[src/rtl/uart_pkg.sv]
// Shared definitions for the UART receive-frame controller:
// FSM state encoding, parity mode codes and the default minimum divisor.
package uart_pkg;

  typedef enum logic [2:0] {
    IDLE   = 3'd0,
    START  = 3'd1,
    DATA   = 3'd2,
    PARITY = 3'd3,
    STOP   = 3'd4,
    DONE   = 3'd5
  } state_t;

  localparam logic [1:0] PAR_NONE = 2'b00;
  localparam logic [1:0] PAR_EVEN = 2'b01;
  localparam logic [1:0] PAR_ODD  = 2'b10;

  localparam int MIN_DIV_DEF = 15;

  // ones_odd is the XOR of payload and received parity bit; mode 11 behaves as none
  function automatic logic parity_error(input logic [1:0] mode, input logic ones_odd);
    logic err;
    case (mode)
      PAR_EVEN: err = ones_odd;
      PAR_ODD:  err = ~ones_odd;
      default:  err = 1'b0;
    endcase
    return err;
  endfunction

endpackage

[src/rtl/uart_rx_sync.sv]
// Two-flop synchronizer for the serial input plus one delay flop for
// falling-edge detection; every flop resets to the idle-high line level.
module uart_rx_sync (
  input  logic clk,
  input  logic rst,
  input  logic rxd,
  output logic rxd_s,
  output logic fall
);

  logic meta;
  logic rxd_d;

  always_ff @(posedge clk) begin
    if (rst) begin
      meta  <= 1'b1;
      rxd_s <= 1'b1;
      rxd_d <= 1'b1;
    end else begin
      meta  <= rxd;
      rxd_s <= meta;
      rxd_d <= rxd_s;
    end
  end

  assign fall = rxd_d & ~rxd_s;

endmodule

[src/rtl/uart_rx_frame_ctrl.sv]
// UART receive-frame controller: mid-bit start validation, LSB-first data,
// optional parity, one or two stop bits, runtime clk-per-bit divisor.
module uart_rx_frame_ctrl
  import uart_pkg::*;
#(
  parameter int DATA_BITS = 8,
  parameter int BAUD_W    = 20,
  parameter int MIN_DIV   = MIN_DIV_DEF,
  parameter int CNT_W     = 4
) (
  input  logic                 clk,
  input  logic                 rst,
  input  logic                 sel,
  input  logic                 rx_en,
  input  logic [BAUD_W-1:0]    baud_div,
  input  logic [1:0]           parity_mode,
  input  logic                 stop_two,
  input  logic                 rxd,
  output logic [DATA_BITS-1:0] data_out,
  output logic                 data_valid,
  output logic                 parity_err,
  output logic                 frame_err,
  output logic                 baud_err,
  output logic                 busy,
  output logic [CNT_W-1:0]     bit_cnt
);

  state_t               state;
  state_t               state_nx;
  logic                 rxd_s;
  logic                 fall;
  logic [BAUD_W-1:0]    cyc_cnt;
  logic [BAUD_W-1:0]    div_sh;
  logic [1:0]           mode_sh;
  logic                 two_sh;
  logic [DATA_BITS-1:0] shreg;
  logic                 perr;
  logic                 ferr;
  logic                 stop_idx;
  logic                 cfg_ok;
  logic                 start_ok;
  logic                 half_hit;
  logic                 full_hit;
  logic                 par_on;
  logic                 last_data;
  logic                 last_stop;
  logic                 abort;

  uart_rx_sync u_sync (
    .clk   (clk),
    .rst   (rst),
    .rxd   (rxd),
    .rxd_s (rxd_s),
    .fall  (fall)
  );

  assign cfg_ok    = (baud_div >= BAUD_W'(MIN_DIV));
  assign start_ok  = sel & rx_en & cfg_ok & fall;
  assign half_hit  = (cyc_cnt == (div_sh >> 1) - BAUD_W'(1));
  assign full_hit  = (cyc_cnt == div_sh - BAUD_W'(1));
  assign par_on    = (mode_sh == PAR_EVEN) || (mode_sh == PAR_ODD);
  assign last_data = (bit_cnt == CNT_W'(DATA_BITS));
  assign last_stop = ~two_sh | stop_idx;

  always_ff @(posedge clk) begin
    if (rst) begin
      state <= IDLE;
    end else begin
      state <= state_nx;
    end
  end

  // Deselect or disable in any active state abandons the frame
  always_comb begin
    state_nx = state;
    if (abort) begin
      state_nx = IDLE;
    end else begin
      case (state)
        IDLE:    if (start_ok) state_nx = START; else state_nx = IDLE;
        START:   if (half_hit) state_nx = rxd_s ? IDLE : DATA; else state_nx = START;
        DATA:    if (full_hit && last_data) state_nx = par_on ? PARITY : STOP; else state_nx = DATA;
        PARITY:  if (full_hit) state_nx = STOP; else state_nx = PARITY;
        STOP:    if (full_hit && last_stop) state_nx = DONE; else state_nx = STOP;
        DONE:    state_nx = IDLE;
        default: state_nx = IDLE;
      endcase
    end
  end

  always_comb begin
    busy  = 1'b0;
    abort = 1'b0;
    case (state)
      IDLE: begin
        busy  = 1'b0;
        abort = 1'b0;
      end
      START, DATA, PARITY, STOP, DONE: begin
        busy  = 1'b1;
        abort = ~sel | ~rx_en;
      end
      default: begin
        busy  = 1'b0;
        abort = 1'b0;
      end
    endcase
  end

  always_ff @(posedge clk) begin
    if (rst) begin
      cyc_cnt    <= '0;
      bit_cnt    <= '0;
      div_sh     <= '0;
      mode_sh    <= PAR_NONE;
      two_sh     <= 1'b0;
      shreg      <= '0;
      perr       <= 1'b0;
      ferr       <= 1'b0;
      stop_idx   <= 1'b0;
      data_out   <= '0;
      data_valid <= 1'b0;
      parity_err <= 1'b0;
      frame_err  <= 1'b0;
      baud_err   <= 1'b0;
    end else begin
      baud_err   <= sel & ~cfg_ok;
      data_valid <= 1'b0;
      if (abort) begin
        cyc_cnt <= '0;
        bit_cnt <= '0;
      end else begin
        case (state)
          IDLE: if (start_ok) begin
            // Configuration is frozen for the whole frame from here on
            cyc_cnt  <= '0;
            bit_cnt  <= '0;
            div_sh   <= baud_div;
            mode_sh  <= parity_mode;
            two_sh   <= stop_two;
            perr     <= 1'b0;
            ferr     <= 1'b0;
            stop_idx <= 1'b0;
          end
          START: if (half_hit) begin
            cyc_cnt <= '0;
            if (!rxd_s) bit_cnt <= CNT_W'(1);
          end else begin
            cyc_cnt <= cyc_cnt + BAUD_W'(1);
          end
          DATA: if (full_hit) begin
            cyc_cnt <= '0;
            bit_cnt <= bit_cnt + CNT_W'(1);
            shreg   <= {rxd_s, shreg[DATA_BITS-1:1]};
          end else begin
            cyc_cnt <= cyc_cnt + BAUD_W'(1);
          end
          PARITY: if (full_hit) begin
            cyc_cnt <= '0;
            bit_cnt <= bit_cnt + CNT_W'(1);
            perr    <= parity_error(mode_sh, (^shreg) ^ rxd_s);
          end else begin
            cyc_cnt <= cyc_cnt + BAUD_W'(1);
          end
          STOP: if (full_hit) begin
            cyc_cnt  <= '0;
            bit_cnt  <= bit_cnt + CNT_W'(1);
            stop_idx <= 1'b1;
            if (!rxd_s) ferr <= 1'b1;
          end else begin
            cyc_cnt <= cyc_cnt + BAUD_W'(1);
          end
          DONE: begin
            data_out   <= shreg;
            parity_err <= perr;
            frame_err  <= ferr;
            data_valid <= 1'b1;
          end
          default: begin
            cyc_cnt <= '0;
          end
        endcase
      end
    end
  end

endmodule

[config.mk]
export PLATFORM = asap7
export DESIGN_NAME = uart_rx_frame_ctrl
export DESIGN_NICKNAME = d
export VERILOG_FILES = /design/src/rtl/uart_pkg.sv /design/src/rtl/uart_rx_sync.sv /design/src/rtl/uart_rx_frame_ctrl.sv
export SDC_FILE = /design/constraint.sdc
export NUM_CORES = 1
export LEC_CHECK = 0
export ABC_AREA = 1
export BUFFER_PORTS_ARGS = -buffer_cell BUFx2_ASAP7_75t_R
export CAP_MARGIN = 20
export CORE_UTILIZATION = 30
export CORNER = BC
export CTS_CLUSTER_SIZE = 8
export DETAILED_ROUTE_END_ITERATION = 6
export GPL_ROUTABILITY_DRIVEN = 0
export GPL_TIMING_DRIVEN = 0
export RECOVER_POWER = 25
export SLEW_MARGIN = 40
export SYNTH_ARGS = -nofsm -noshare
export SYNTH_HDL_FRONTEND = slang
export SYNTH_SLANG_ARGS = --single-unit
[constraint.sdc]
# times in ps, capacitances in fF
create_clock -name clk -period 680 [get_ports clk]
set_input_delay 102 -clock clk [delete_from_list [all_inputs] [get_ports clk]]
set_output_delay 102 -clock clk [all_outputs]
set_load 5 [all_outputs]
Word level (Yosys, flattened, before mapping)
Cells that the tools add are included.
{ "classes": {"addsub": 4, "mul": 0, "n_div": 0, "n_lt_le_gt_ge": 1, "n_eq_ne": 17, "shifts": 0, "muxes": 29, "n_bitwise": 16, "reduce_logical": 19} }
{ "ops": {"columns": ["cell", "count"], "rows": [
  ["20-bit one-hot mux with 4 select lines", 1],
  ["20-bit two-way mux", 3],
  ["20-bit == test", 2],
  ["20-bit by 1-bit adder with 20-bit output (second input constant)", 1],
  ["20-bit by 4-bit greater-or-equal comparator with 1-bit output (second input constant)", 1],
  ["19-bit by 1-bit subtractor with 20-bit output (second input constant)", 1],
  ["20-bit by 1-bit subtractor with 20-bit output (second input constant)", 1],
  ["4-bit two-way mux", 4],
  ["3-bit one-hot mux with 5 select lines", 1],
  ["2-bit inequality test (second input constant)", 6],
  ["4-bit one-hot mux with 3 select lines", 1],
  ["1-bit two-way mux", 10],
  ["5-bit AND reduction", 2],
  ["3-bit two-way mux", 3],
  ["1-bit NOT", 8],
  ["1-bit one-hot mux with 2 select lines", 4],
  ["4-bit AND reduction", 2],
  ["8-bit parity", 1],
  ["3-bit by 2-bit == test with 1-bit output (second input constant)", 2],
  ["3-bit == test (second input constant)", 2],
  ["3-bit AND reduction", 2],
  ["1-bit AND", 5],
  ["5-bit OR reduction", 1],
  ["4-bit by 1-bit adder with 4-bit output (second input constant)", 1],
  ["16 further kinds", 21]
]} }
{ "totals": {"register_bits": 76, "latch_bits": 0, "ram_bits": 0, "rom_bits": 0, "wordCells": 104, "memories": 0} }

Logic depth before layout (Yosys ltp)
Gate-level depths: netlist (run 1).
{ "depth": {"word_depth": 6, "ltp_mapped": 16, "depth_no_buf": 14} }

Hierarchy
From an unflattened synthesis (run 1), not the netlist that was laid out.
{ "hier_totals": {"hier_cells": 803, "area_unflattened_um2": 95.062} }
{ "by_module_without_submodules": {"columns": ["mod", "n_inst", "cells_each", "area_each_um2", "seq_area_each_um2"], "rows": [
  ["uart_rx_frame_ctrl", 1, 793, 93.574, 21.287],
  ["uart_rx_sync", 1, 10, 1.487, 0.875]
]} }

Worst setup path after synthesis (run 1)
OpenSTA, ideal clock, no wires.
{ "synth_path": {"kind": "reg2reg", "start": "register div_sh[4]", "end": "register cyc_cnt[10]", "setup_time_ps": 15.1, "t_arrival_ps": 267.7, "setup_slack_ps": 397.2, "stages_incl_launch_ff": 15, "path_buffers": 1, "period_less_slack_ps": 282.8, "cell_sequence": "DFFHQNx1 -> NAND2x1 -> NOR2x1 -> NAND2x1 -> XOR2x2 -> NAND2x1 -> INVx1 -> NAND2x1 -> NOR2x1 -> NAND3x1 -> OAI21x1 -> INVx1 -> BUFx3 -> OAI21x1 -> AOI21x1"} }
{ "synth_between": {"elab_chain_len": 4, "word_cells_on_any_way": 7, "classes_between": "2 x add/sub; 2 x eq/ne; 3 x mux"} }
{ "synth_lines": {"columns": ["item", "line_no", "text"], "rows": [
  ["from (decl)", "uart_rx_frame_ctrl.sv:33", "logic [BAUD_W-1:0] div_sh;"],
  ["from (signal assigned)", "uart_rx_frame_ctrl.sv:138", "div_sh <= baud_div;"],
  ["20-bit by 1-bit subtractor with 20-bit output or 19-bit by 1-bit subtractor with 20-bit output (tied branches)", "uart_rx_frame_ctrl.sv:60, uart_rx_frame_ctrl.sv:59", null],
  ["20-bit == test (on tied branches)", "uart_rx_frame_ctrl.sv:60, uart_rx_frame_ctrl.sv:59", null],
  ["20-bit two-way mux (on tied branches)", null, null],
  ["20-bit one-hot mux with 4 select lines (*)", "uart_rx_frame_ctrl.sv:133", "case (state)"],
  ["to (signal assigned)", "uart_rx_frame_ctrl.sv:149", "cyc_cnt <= cyc_cnt + BAUD_W'(1);"],
  ["to (signal assigned)", "uart_rx_frame_ctrl.sv:156", "cyc_cnt <= cyc_cnt + BAUD_W'(1);"],
  ["to (signal assigned)", "uart_rx_frame_ctrl.sv:163", "cyc_cnt <= cyc_cnt + BAUD_W'(1);"],
  ["to (decl)", "uart_rx_frame_ctrl.sv:32", "logic [BAUD_W-1:0] cyc_cnt;"]
]} }
Mark *: on every way between the ends. The rest lies on a longest branch, timed or not.
A chain may end at the register's enable or synchronous reset.

Worst setup path in the final report (run 1)
{ "layout_path": {"start": "register state[2]", "end": "output port busy"} }
{ "layout_between": {"elab_chain_len": 3, "word_cells_on_any_way": 7, "classes_between": "5 x eq/ne; 1 x mux; 1 x reduce/logical"} }
{ "layout_lines": {"columns": ["item", "line_no", "text"], "rows": [
  ["from (decl)", "uart_rx_frame_ctrl.sv:28", "state_t state;"],
  ["from (signal assigned)", "uart_rx_frame_ctrl.sv:69", "state <= state_nx;"],
  ["3-bit == test, or another cell as far along", "uart_rx_frame_ctrl.sv:94", "case (state)"],
  ["5-bit OR reduction (*)", "uart_rx_frame_ctrl.sv:94", null],
  ["1-bit two-way mux (*)", "uart_rx_frame_ctrl.sv:94", null],
  ["to (decl)", "uart_rx_frame_ctrl.sv:24", "output logic busy,"]
]} }
Marked as above.

==> results by group, run 1 <==
Outcome
  – Result of the run: complete, no violations

Timing
  – Smallest setup slack after layout: 353 ps
  – Worst hold slack across all endpoints: 31.0 ps
  – Timing-limited maximum frequency: 3050 MHz
  – Setup repair after global routing missed its margin: no
  – Max-slew violation count: 0
  – Setup TNS after final layout: 0 ps
  – Worst clock skew: 4.25 ps
  – Post-route fraction of the period consumed by the critical path: 0.482
  – Hold violation total from the final report: 0
  – Post-route minimum period: 327 ps
  – Transition time of the tightest slew-check pin: 61.6 ps
  – Worst slew margin: 0.808
  – Number of endpoints failing setup at the final stage: 0

Yosys
  – Synthesized flop and latch total: 76
  – Synthesized area: 94.4 µm²
  – Total nets after synthesis: 836
  – Warnings from Yosys: 1
  – Sequential element share of the synthesized area: 0.235
  – Average instance area after synthesis: roughly 0.12 µm²
  – Synthesized instance count: 808
  – Count of different cell masters after synthesis: 28

Clocking
  – Library cell used as clock root buffer: BUFx4
  – Post-CTS Repair Setup Buffers: 0
  – Number of cells upsized or downsized after cts: 0
  – Clock network latency to the later pin of the worst-skew pair: 50 ps
  – CTS sink cnt: 76
  – Clock Pin Slew Worst Setup and Hold Paths: between 20 and 25 ps
  – Number of buffers added to fix hold violations after cts: 0
  – Clock H-tree levels: 3
  – Worst-case clock buffer depth: 2
  – CTS tree: built
  – Number of clock buffers inserted by TritonCTS: 9

Power and ir drop
  – Pwr dens: 3980 mW/mm²
  – Leakage power total: about 70 nW
  – Maximum vdd drop: 1.16 mV

Placement
  – Port-buffer cells: 44
  – HPWL after detailed placement: ~1600 µm
  – Post-Place Worst Slack: 357 ps

Global routing
  – Via count of the first global-routing pass: 5931
  – Wire length of the first global-routing pass: a little over 3000 µm
  – All-Layer GR Usage: 0.0636
  – Largest net degree at the start of global routing: 17
  – Grt ovf: 0

Route
  – Uppermost signal routing layer after detailed routing: M5
  – Detailed-route DRC error count: 0
  – WL final: 1980 µm
  – Detailed-route vias per instance: between 6 and 7
  – M4 wire length: 81 µm
  – Total number of vias: 6388
  – M2 layer wirelength in the final routing: 840 µm
  – Number of optimization iterations in the first detailed-route pass: 3
  – WL M3: 1010 µm
  – Drt wl/cell: 1.99 µm
  – Routed Antenna Nets: 0
  – Initial DRC Count: between 100 and 150

Worst setup path
  – Most repeated library cell on the critical path: INVx1
  – Element type at the critical path start: register
  – Startpoint of the worst-slack reg-to-reg timing path: div_sh[4]
  – Setup slack, reg-to-reg: between 300 and 400 ps
  – Critical path class: reg2out
  – CP Cell Sequence: INVx1, AND3x1, NOR2x1, INVx1, AO21x1, BUFx2
  – Max stage delay cell, worst path: DFFHQNx1
  – Cell count of the worst reg-to-reg path: 14
  – Required time at the endpoint of the critical path: 578 ps
  – Highest fanout seen on the critical path: 5
  – Maximum single-stage delay on the critical path: slightly above 50 ps
  – Reg-to-reg critical path endpoint: cyc_cnt[3]
  – Endpoint type of the worst setup path: output port
  – Arrival time at the worst endpoint: ~230 ps

Cells and area
  – Diodes inserted: 0
  – Fraction of layout cells with a size suffix above 1: 0.285
  – Area grow syn2layout: 10.5%
  – # nets final: 891
  – Final core area utilization: 0.337

Hold path
  – Startpoint of the worst hold path: u_sync.meta
  – Worst Hold End: u_sync.rxd_s
  – Number of stages on the worst hold path: 1
  – Worst min-delay path category: reg2reg

Floorplanning
  – Initial core utilization: 0.304
  – Area of the die: 389 µm²
  – Row cnt: between 60 and 70
  – Die X-Extent: 19.7 µm
  – Standard cell core area: roughly 310 µm²
  – Height of the chip: just under 20 µm
  – Number of top-level pins: 45

Job
  – Number of maximum-capacitance violations: 0
cells in the final DEF, fill, tap and decap left out, drive strengths merged:
master / netlist / layout
OR4: 4 / 4
OA211: 21 / 21
AND2: 12 / 12
AOI211: 1 / 1
DFFHQN: 76 / 76
NOR2: 100 / 100
NAND2: 159 / 159
OAI21: 48 / 48
AOI22: 1 / 1
AOI21: 47 / 47
AO21: 24 / 24
AND4: 2 / 2
AND5: 1 / 1
INV: 112 / 114
XNOR2: 18 / 18
NAND3: 27 / 27
CKINVDC: 0 / 4
OA21: 25 / 25
XOR2: 63 / 63
NOR3: 9 / 9
BUF: 34 / 88
OR2: 4 / 4
AND3: 20 / 20
registers in the layout, indices dropped and copies added, names as in the netlist:
| name | count |
|---|---|
| cyc_cnt | 20 |
| div_sh | 20 |
| data_out | 8 |
| shreg | 8 |
| bit_cnt | 4 |
| state | 3 |
| mode_sh | 2 |
| baud_err | 1 |
| data_valid | 1 |
| ferr | 1 |
| frame_err | 1 |
| parity_err | 1 |
| perr | 1 |
| stop_idx | 1 |
| two_sh | 1 |
| u_sync.meta | 1 |
| u_sync.rxd_d | 1 |
| u_sync.rxd_s | 1 |
layout make-up:
cell class,count,area (µm²)
Fill cell,1534,206
Clock inverter,6,1.57
Sequential cell,76,22.2
Tap cell,130,3.79
Multi-Input combinational cell,586,64.5
Clock buffer,10,1.36
Inverter,112,4.90
Timing Repair Buffer,44,3.21
Buffer,34,2.84
synthesized netlist by cell type:
cell type  count  area share
AND2x2        12       0.011
AND3x1        20       0.019
AND4x1         2      0.0022
AND5x1         1      0.0012
AO21x1        24       0.022
AOI211x1       1      0.0019
AOI21x1       47       0.058
AOI22x1        1      0.0015
BUFx2         23       0.018
BUFx3          7      0.0065
BUFx4f         1      0.0012
BUFx6f         3      0.0046
DFFHQNx1      76        0.23
INVx1        112       0.052
NAND2x1      155        0.14
NAND2x2        4      0.0062
NAND3x1       26       0.044
NAND3x2        1      0.0031
NOR2x1        95       0.088
NOR2x2         5      0.0077
NOR3x1         9       0.015
OA211x2       21       0.026
OA21x2        25       0.027
OAI21x1       48       0.059
OR2x2          4      0.0037
OR4x1          4      0.0043
XNOR2x2       18       0.031
XOR2x2        63        0.11
worst max-delay path by stage:
stage                 start          end
2_1_floorplan     div_sh[4]  cyc_cnt[10]
3_3_place_gp   baud_div[15]       two_sh
3_5_place_dp   baud_div[15]       two_sh
4_1_cts            state[2]         busy
5_1_grt            state[2]         busy
6_report           state[2]         busy
layer usage:
metal  up-vias  GRT usage
M1        2651          -
M2        3502      0.145
M3         189      0.136
M4          46     0.0111
M5           0     0.0145
M6           0          0
M7           -          0
kinds of logic after synthesis:
logic type | after synthesis | synth area share
flops | 76 | 0.235
xor+xnor | 81 | 0.138
buf+inv | 146 | 0.0820
compound gates | 167 | 0.196
simple gates | 338 | 0.349
worst max-delay path, delay by kind of cell (launching register included):
family                 cells  cell delay (ps)
buffers and inverters      3               58
DFF                        1               51
AOI/OAI and AO/OA          1               18
and+or+nand+nor            2               47
power by group:
group	internal [mW]	switching [mW]	total, mW
registers	0.169	0.00143	0.171
logic	0.0446	0.0613	0.106
clock network	0.0606	0.0778	0.138
total	0.274	0.141	0.415
metrics by stage:
step	area, µm²	std cells	power, mW
2_1_floorplan	94.4	808	0.271
3_3_place_gp	101	982	0.284
3_5_place_dp	101	982	0.284
4_1_cts	104	998	0.418
5_1_grt	104	998	0.428
6_report	104	998	0.415
No activity file was read; power rests on OpenSTA's default activity.
==> inputs of run 2 (changes only) <==
Clock period 680 ps to 302 ps, I/O delays scaled along.
==> results by group, run 2 (synthesized netlist as in run 1, its figures left out) <==
Outcome
  – Result of the run: complete, no violations

Global routing
  – Largest net degree at the start of global routing: 17 (unchanged)
  – Via count of the first global-routing pass: 6025 (+1.6%)
  – All-Layer GR Usage: 0.0643 (+0.000711)
  – Wire length of the first global-routing pass: 3080 µm (+1.1%)
  – Grt ovf: 0 (unchanged)

Worst setup path
  – Max stage delay cell, worst path: DFFHQNx2
  – Arrival time at the worst endpoint: 328 ps (+103 ps)
  – Endpoint type of the worst setup path: register
  – Highest fanout seen on the critical path: 10 (+5)
  – CP Cell Sequence: NAND2x1, NOR2x2, NAND2x2, NOR2x1, NOR3x1, NOR2x1, NAND2x1, NOR2x1, NAND2x1, OAI21x1, INVx2, BUFx6f, OAI21x1, AOI21x1
  – Setup slack, reg-to-reg: 11 ps (-350 ps)
  – Worst setup path startpoint: div_sh[8]
  – Maximum single-stage delay on the critical path: 54 ps (+2 ps)
  – Element type at the critical path start: register
  – Termination of the worst setup path: cyc_cnt[3]
  – Startpoint of the worst-slack reg-to-reg timing path: div_sh[8]
  – Reg-to-reg critical path endpoint: cyc_cnt[3]
  – Critical path class: reg2reg
  – Cell count of the worst reg-to-reg path: 14 (unchanged)
  – Required time at the endpoint of the critical path: 339 ps (-239 ps)

Clocking
  – CTS sink cnt: 76 (unchanged)
  – Clock Pin Slew Worst Setup and Hold Paths: 22 ps (about the same)
  – Worst-case clock buffer depth: 2 (unchanged)
  – Clock network latency to the later pin of the worst-skew pair: 51 ps (about the same)
  – Library cell used as clock root buffer: BUFx4
  – Number of buffers added to fix hold violations after cts: 0 (unchanged)
  – CTS tree: built
  – Clock H-tree levels: 3 (unchanged)
  – Number of clock buffers inserted by TritonCTS: 9 (unchanged)

Timing
  – Timing-limited maximum frequency: 3440 MHz
  – Post-route minimum period: 291 ps
  – Post-route fraction of the period consumed by the critical path: 0.963
  – Number of endpoints failing setup at the final stage: 0 (unchanged)
  – Setup repair after global routing missed its margin: no
  – Worst clock skew: 4.51 ps (+0.262 ps)
  – Worst slew margin: 0.830 (+0.0228)
  – Setup TNS after final layout: 0 ps (unchanged)
  – Hold violation total from the final report: 0 (unchanged)
  – Transition time of the tightest slew-check pin: 54.3 ps (-7.30 ps)
  – Smallest setup slack after layout: 11.2 ps (-341 ps)
  – Max-slew violation count: 0 (unchanged)

Route
  – Initial DRC Count: 101 (-7.3%)
  – Number of optimization iterations in the first detailed-route pass: 4 (+1)
  – Detailed-route vias per instance: 6.34 (-0.98%)
  – Total number of vias: 6471 (+1.3%)
  – Drt wl/cell: 1.97 µm (-0.82%)
  – WL final: 2010 µm (+1.5%)
  – Routed Antenna Nets: 0 (unchanged)
  – Detailed-route DRC error count: 0 (unchanged)

Floorplanning
  – Row cnt: 65 (unchanged)
  – Initial core utilization: 0.304 (unchanged)
  – Area of the die: 389 µm² (unchanged)
  – Standard cell core area: 310 µm² (unchanged)
  – Die X-Extent: 19.7 µm (unchanged)
  – Number of top-level pins: 45 (unchanged)
  – Height of the chip: 19.7 µm (unchanged)

Hold path
  – Worst min-delay path category: in2reg
  – Number of stages on the worst hold path: 2 (+1)

Cells and area
  – Count of fill cells added during filler insertion: 1534 (unchanged)
  – Area of all placed cells without fillers: 108 µm² (+3.3%)
  – Diodes inserted: 0 (unchanged)
  – Commonest cells after routing, fill and taps aside: NAND2x1 (147), INVx1 (110), NOR2x1 (91), DFFHQNx1 (69), BUFx2 (67)
  – Leading cell type in the layout, fill and taps excluded: NAND2x1
  – Fraction of layout cells with a size suffix above 1: 0.328 (+0.0432)
  – Number of cells in the finished layout apart from fillers: 1021 (+2.3%)
  – Largest registers in the final layout: cyc_cnt x20, div_sh x20
  – # nets final: 914 (+2.6%)
  – Area grow syn2layout: 14.1%

Power and ir drop
  – Pwr dens: 8860 mW/mm² (+120%)
  – Leakage power total: 74.4 nW (+6.9%)
  – Maximum vdd drop: 2.63 mV (+130%)

Placement
  – Post-Place Worst Slack: -12.7 ps (-370 ps)
  – Port-buffer cells: 44 (unchanged)
  – HPWL after detailed placement: 1640 µm (unchanged)
  – Post-Place Cell Area: 101 µm² (unchanged)
  – Placed instance count: 982 (unchanged)

Job
  – Number of maximum-capacitance violations: 0 (unchanged)
run 2: changes by cell type in the layout (fill, tap and decap cells not counted), moves of 2 or more:
| cell | previous run | this run |
|---|---|---|
| NAND2x1 | 155 | 147 |
| INVx2 | 0 | 2 |
| NAND2x2 | 4 | 12 |
| BUFx3 | 7 | 23 |
| NOR2x2 | 5 | 9 |
| DFFHQNx2 | 0 | 7 |
| INVx1 | 112 | 110 |
| NOR2x1 | 95 | 91 |
| DFFHQNx1 | 76 | 69 |
| BUFx6f | 3 | 11 |
run 2: cell type report:
class	instances	area [µm²]	area share
buffer	34	3.11	0.0288
clock buffer	10	1.36	0.0126
clock inverter	6	1.57	0.0146
inverter	112	4.93	0.0458
multi-input combinational	586	65.3	0.606
sequential	76	22.3	0.207
tap	130	3.79	0.0352
timing repair buffer	67	5.39	0.0501
run 2: worst min-delay path by stage:
stage	from	to	slack, ps
3_3_place_gp	u_sync.meta	u_sync.rxd_s	31
3_5_place_dp	u_sync.meta	u_sync.rxd_s	31
2_1_floorplan	u_sync.meta	u_sync.rxd_s	30
5_1_grt	rxd	u_sync.meta	3
4_1_cts	rxd	u_sync.meta	4
6_report	rxd	u_sync.meta	7
run 2: repair_timing:
item,CTS,global route
setup buffers,11,12
endpoints found under the setup margin,28,28
pin swaps,4,9
resized for setup,14,17
run 2: report_power, final:
| part | switching (mW) | leakage (nW) | internal (mW) |
|---|---|---|---|
| clock network | 0.176 | 1.75 | 0.136 |
| registers | 0.00325 | 12.8 | 0.381 |
| logic | 0.144 | 59.9 | 0.113 |
| total | 0.323 | 74.4 | 0.631 |
run 2: metal layers:
metal / global-route usage / wire [µm] / vias to the layer above
M7: 0 / 0 / -
M5: 0.0145 / 45 / 0
M6: 0 / 0 / 0
M2: 0.146 / 853 / 3530
M3: 0.138 / 1030 / 202
M1: - / - / 2696
M4: 0.0111 / 81 / 43
run 2: stage by stage:
step                power [mW]  hold WS, ps  utilization
floorplan                0.609         30.4            -
global route             0.983         3.23        0.348
global placement         0.638         30.7        0.327
detailed placement       0.639         30.7        0.327
CTS                      0.949         4.15        0.342
finish                   0.954         6.55        0.348
run 2: worst max-delay path: cells and delay by family, from the launching register on:
family	cells	cell delay, ps
simple gates	9	148
compound gates	3	33
buf+inv	2	32
flops	1	54
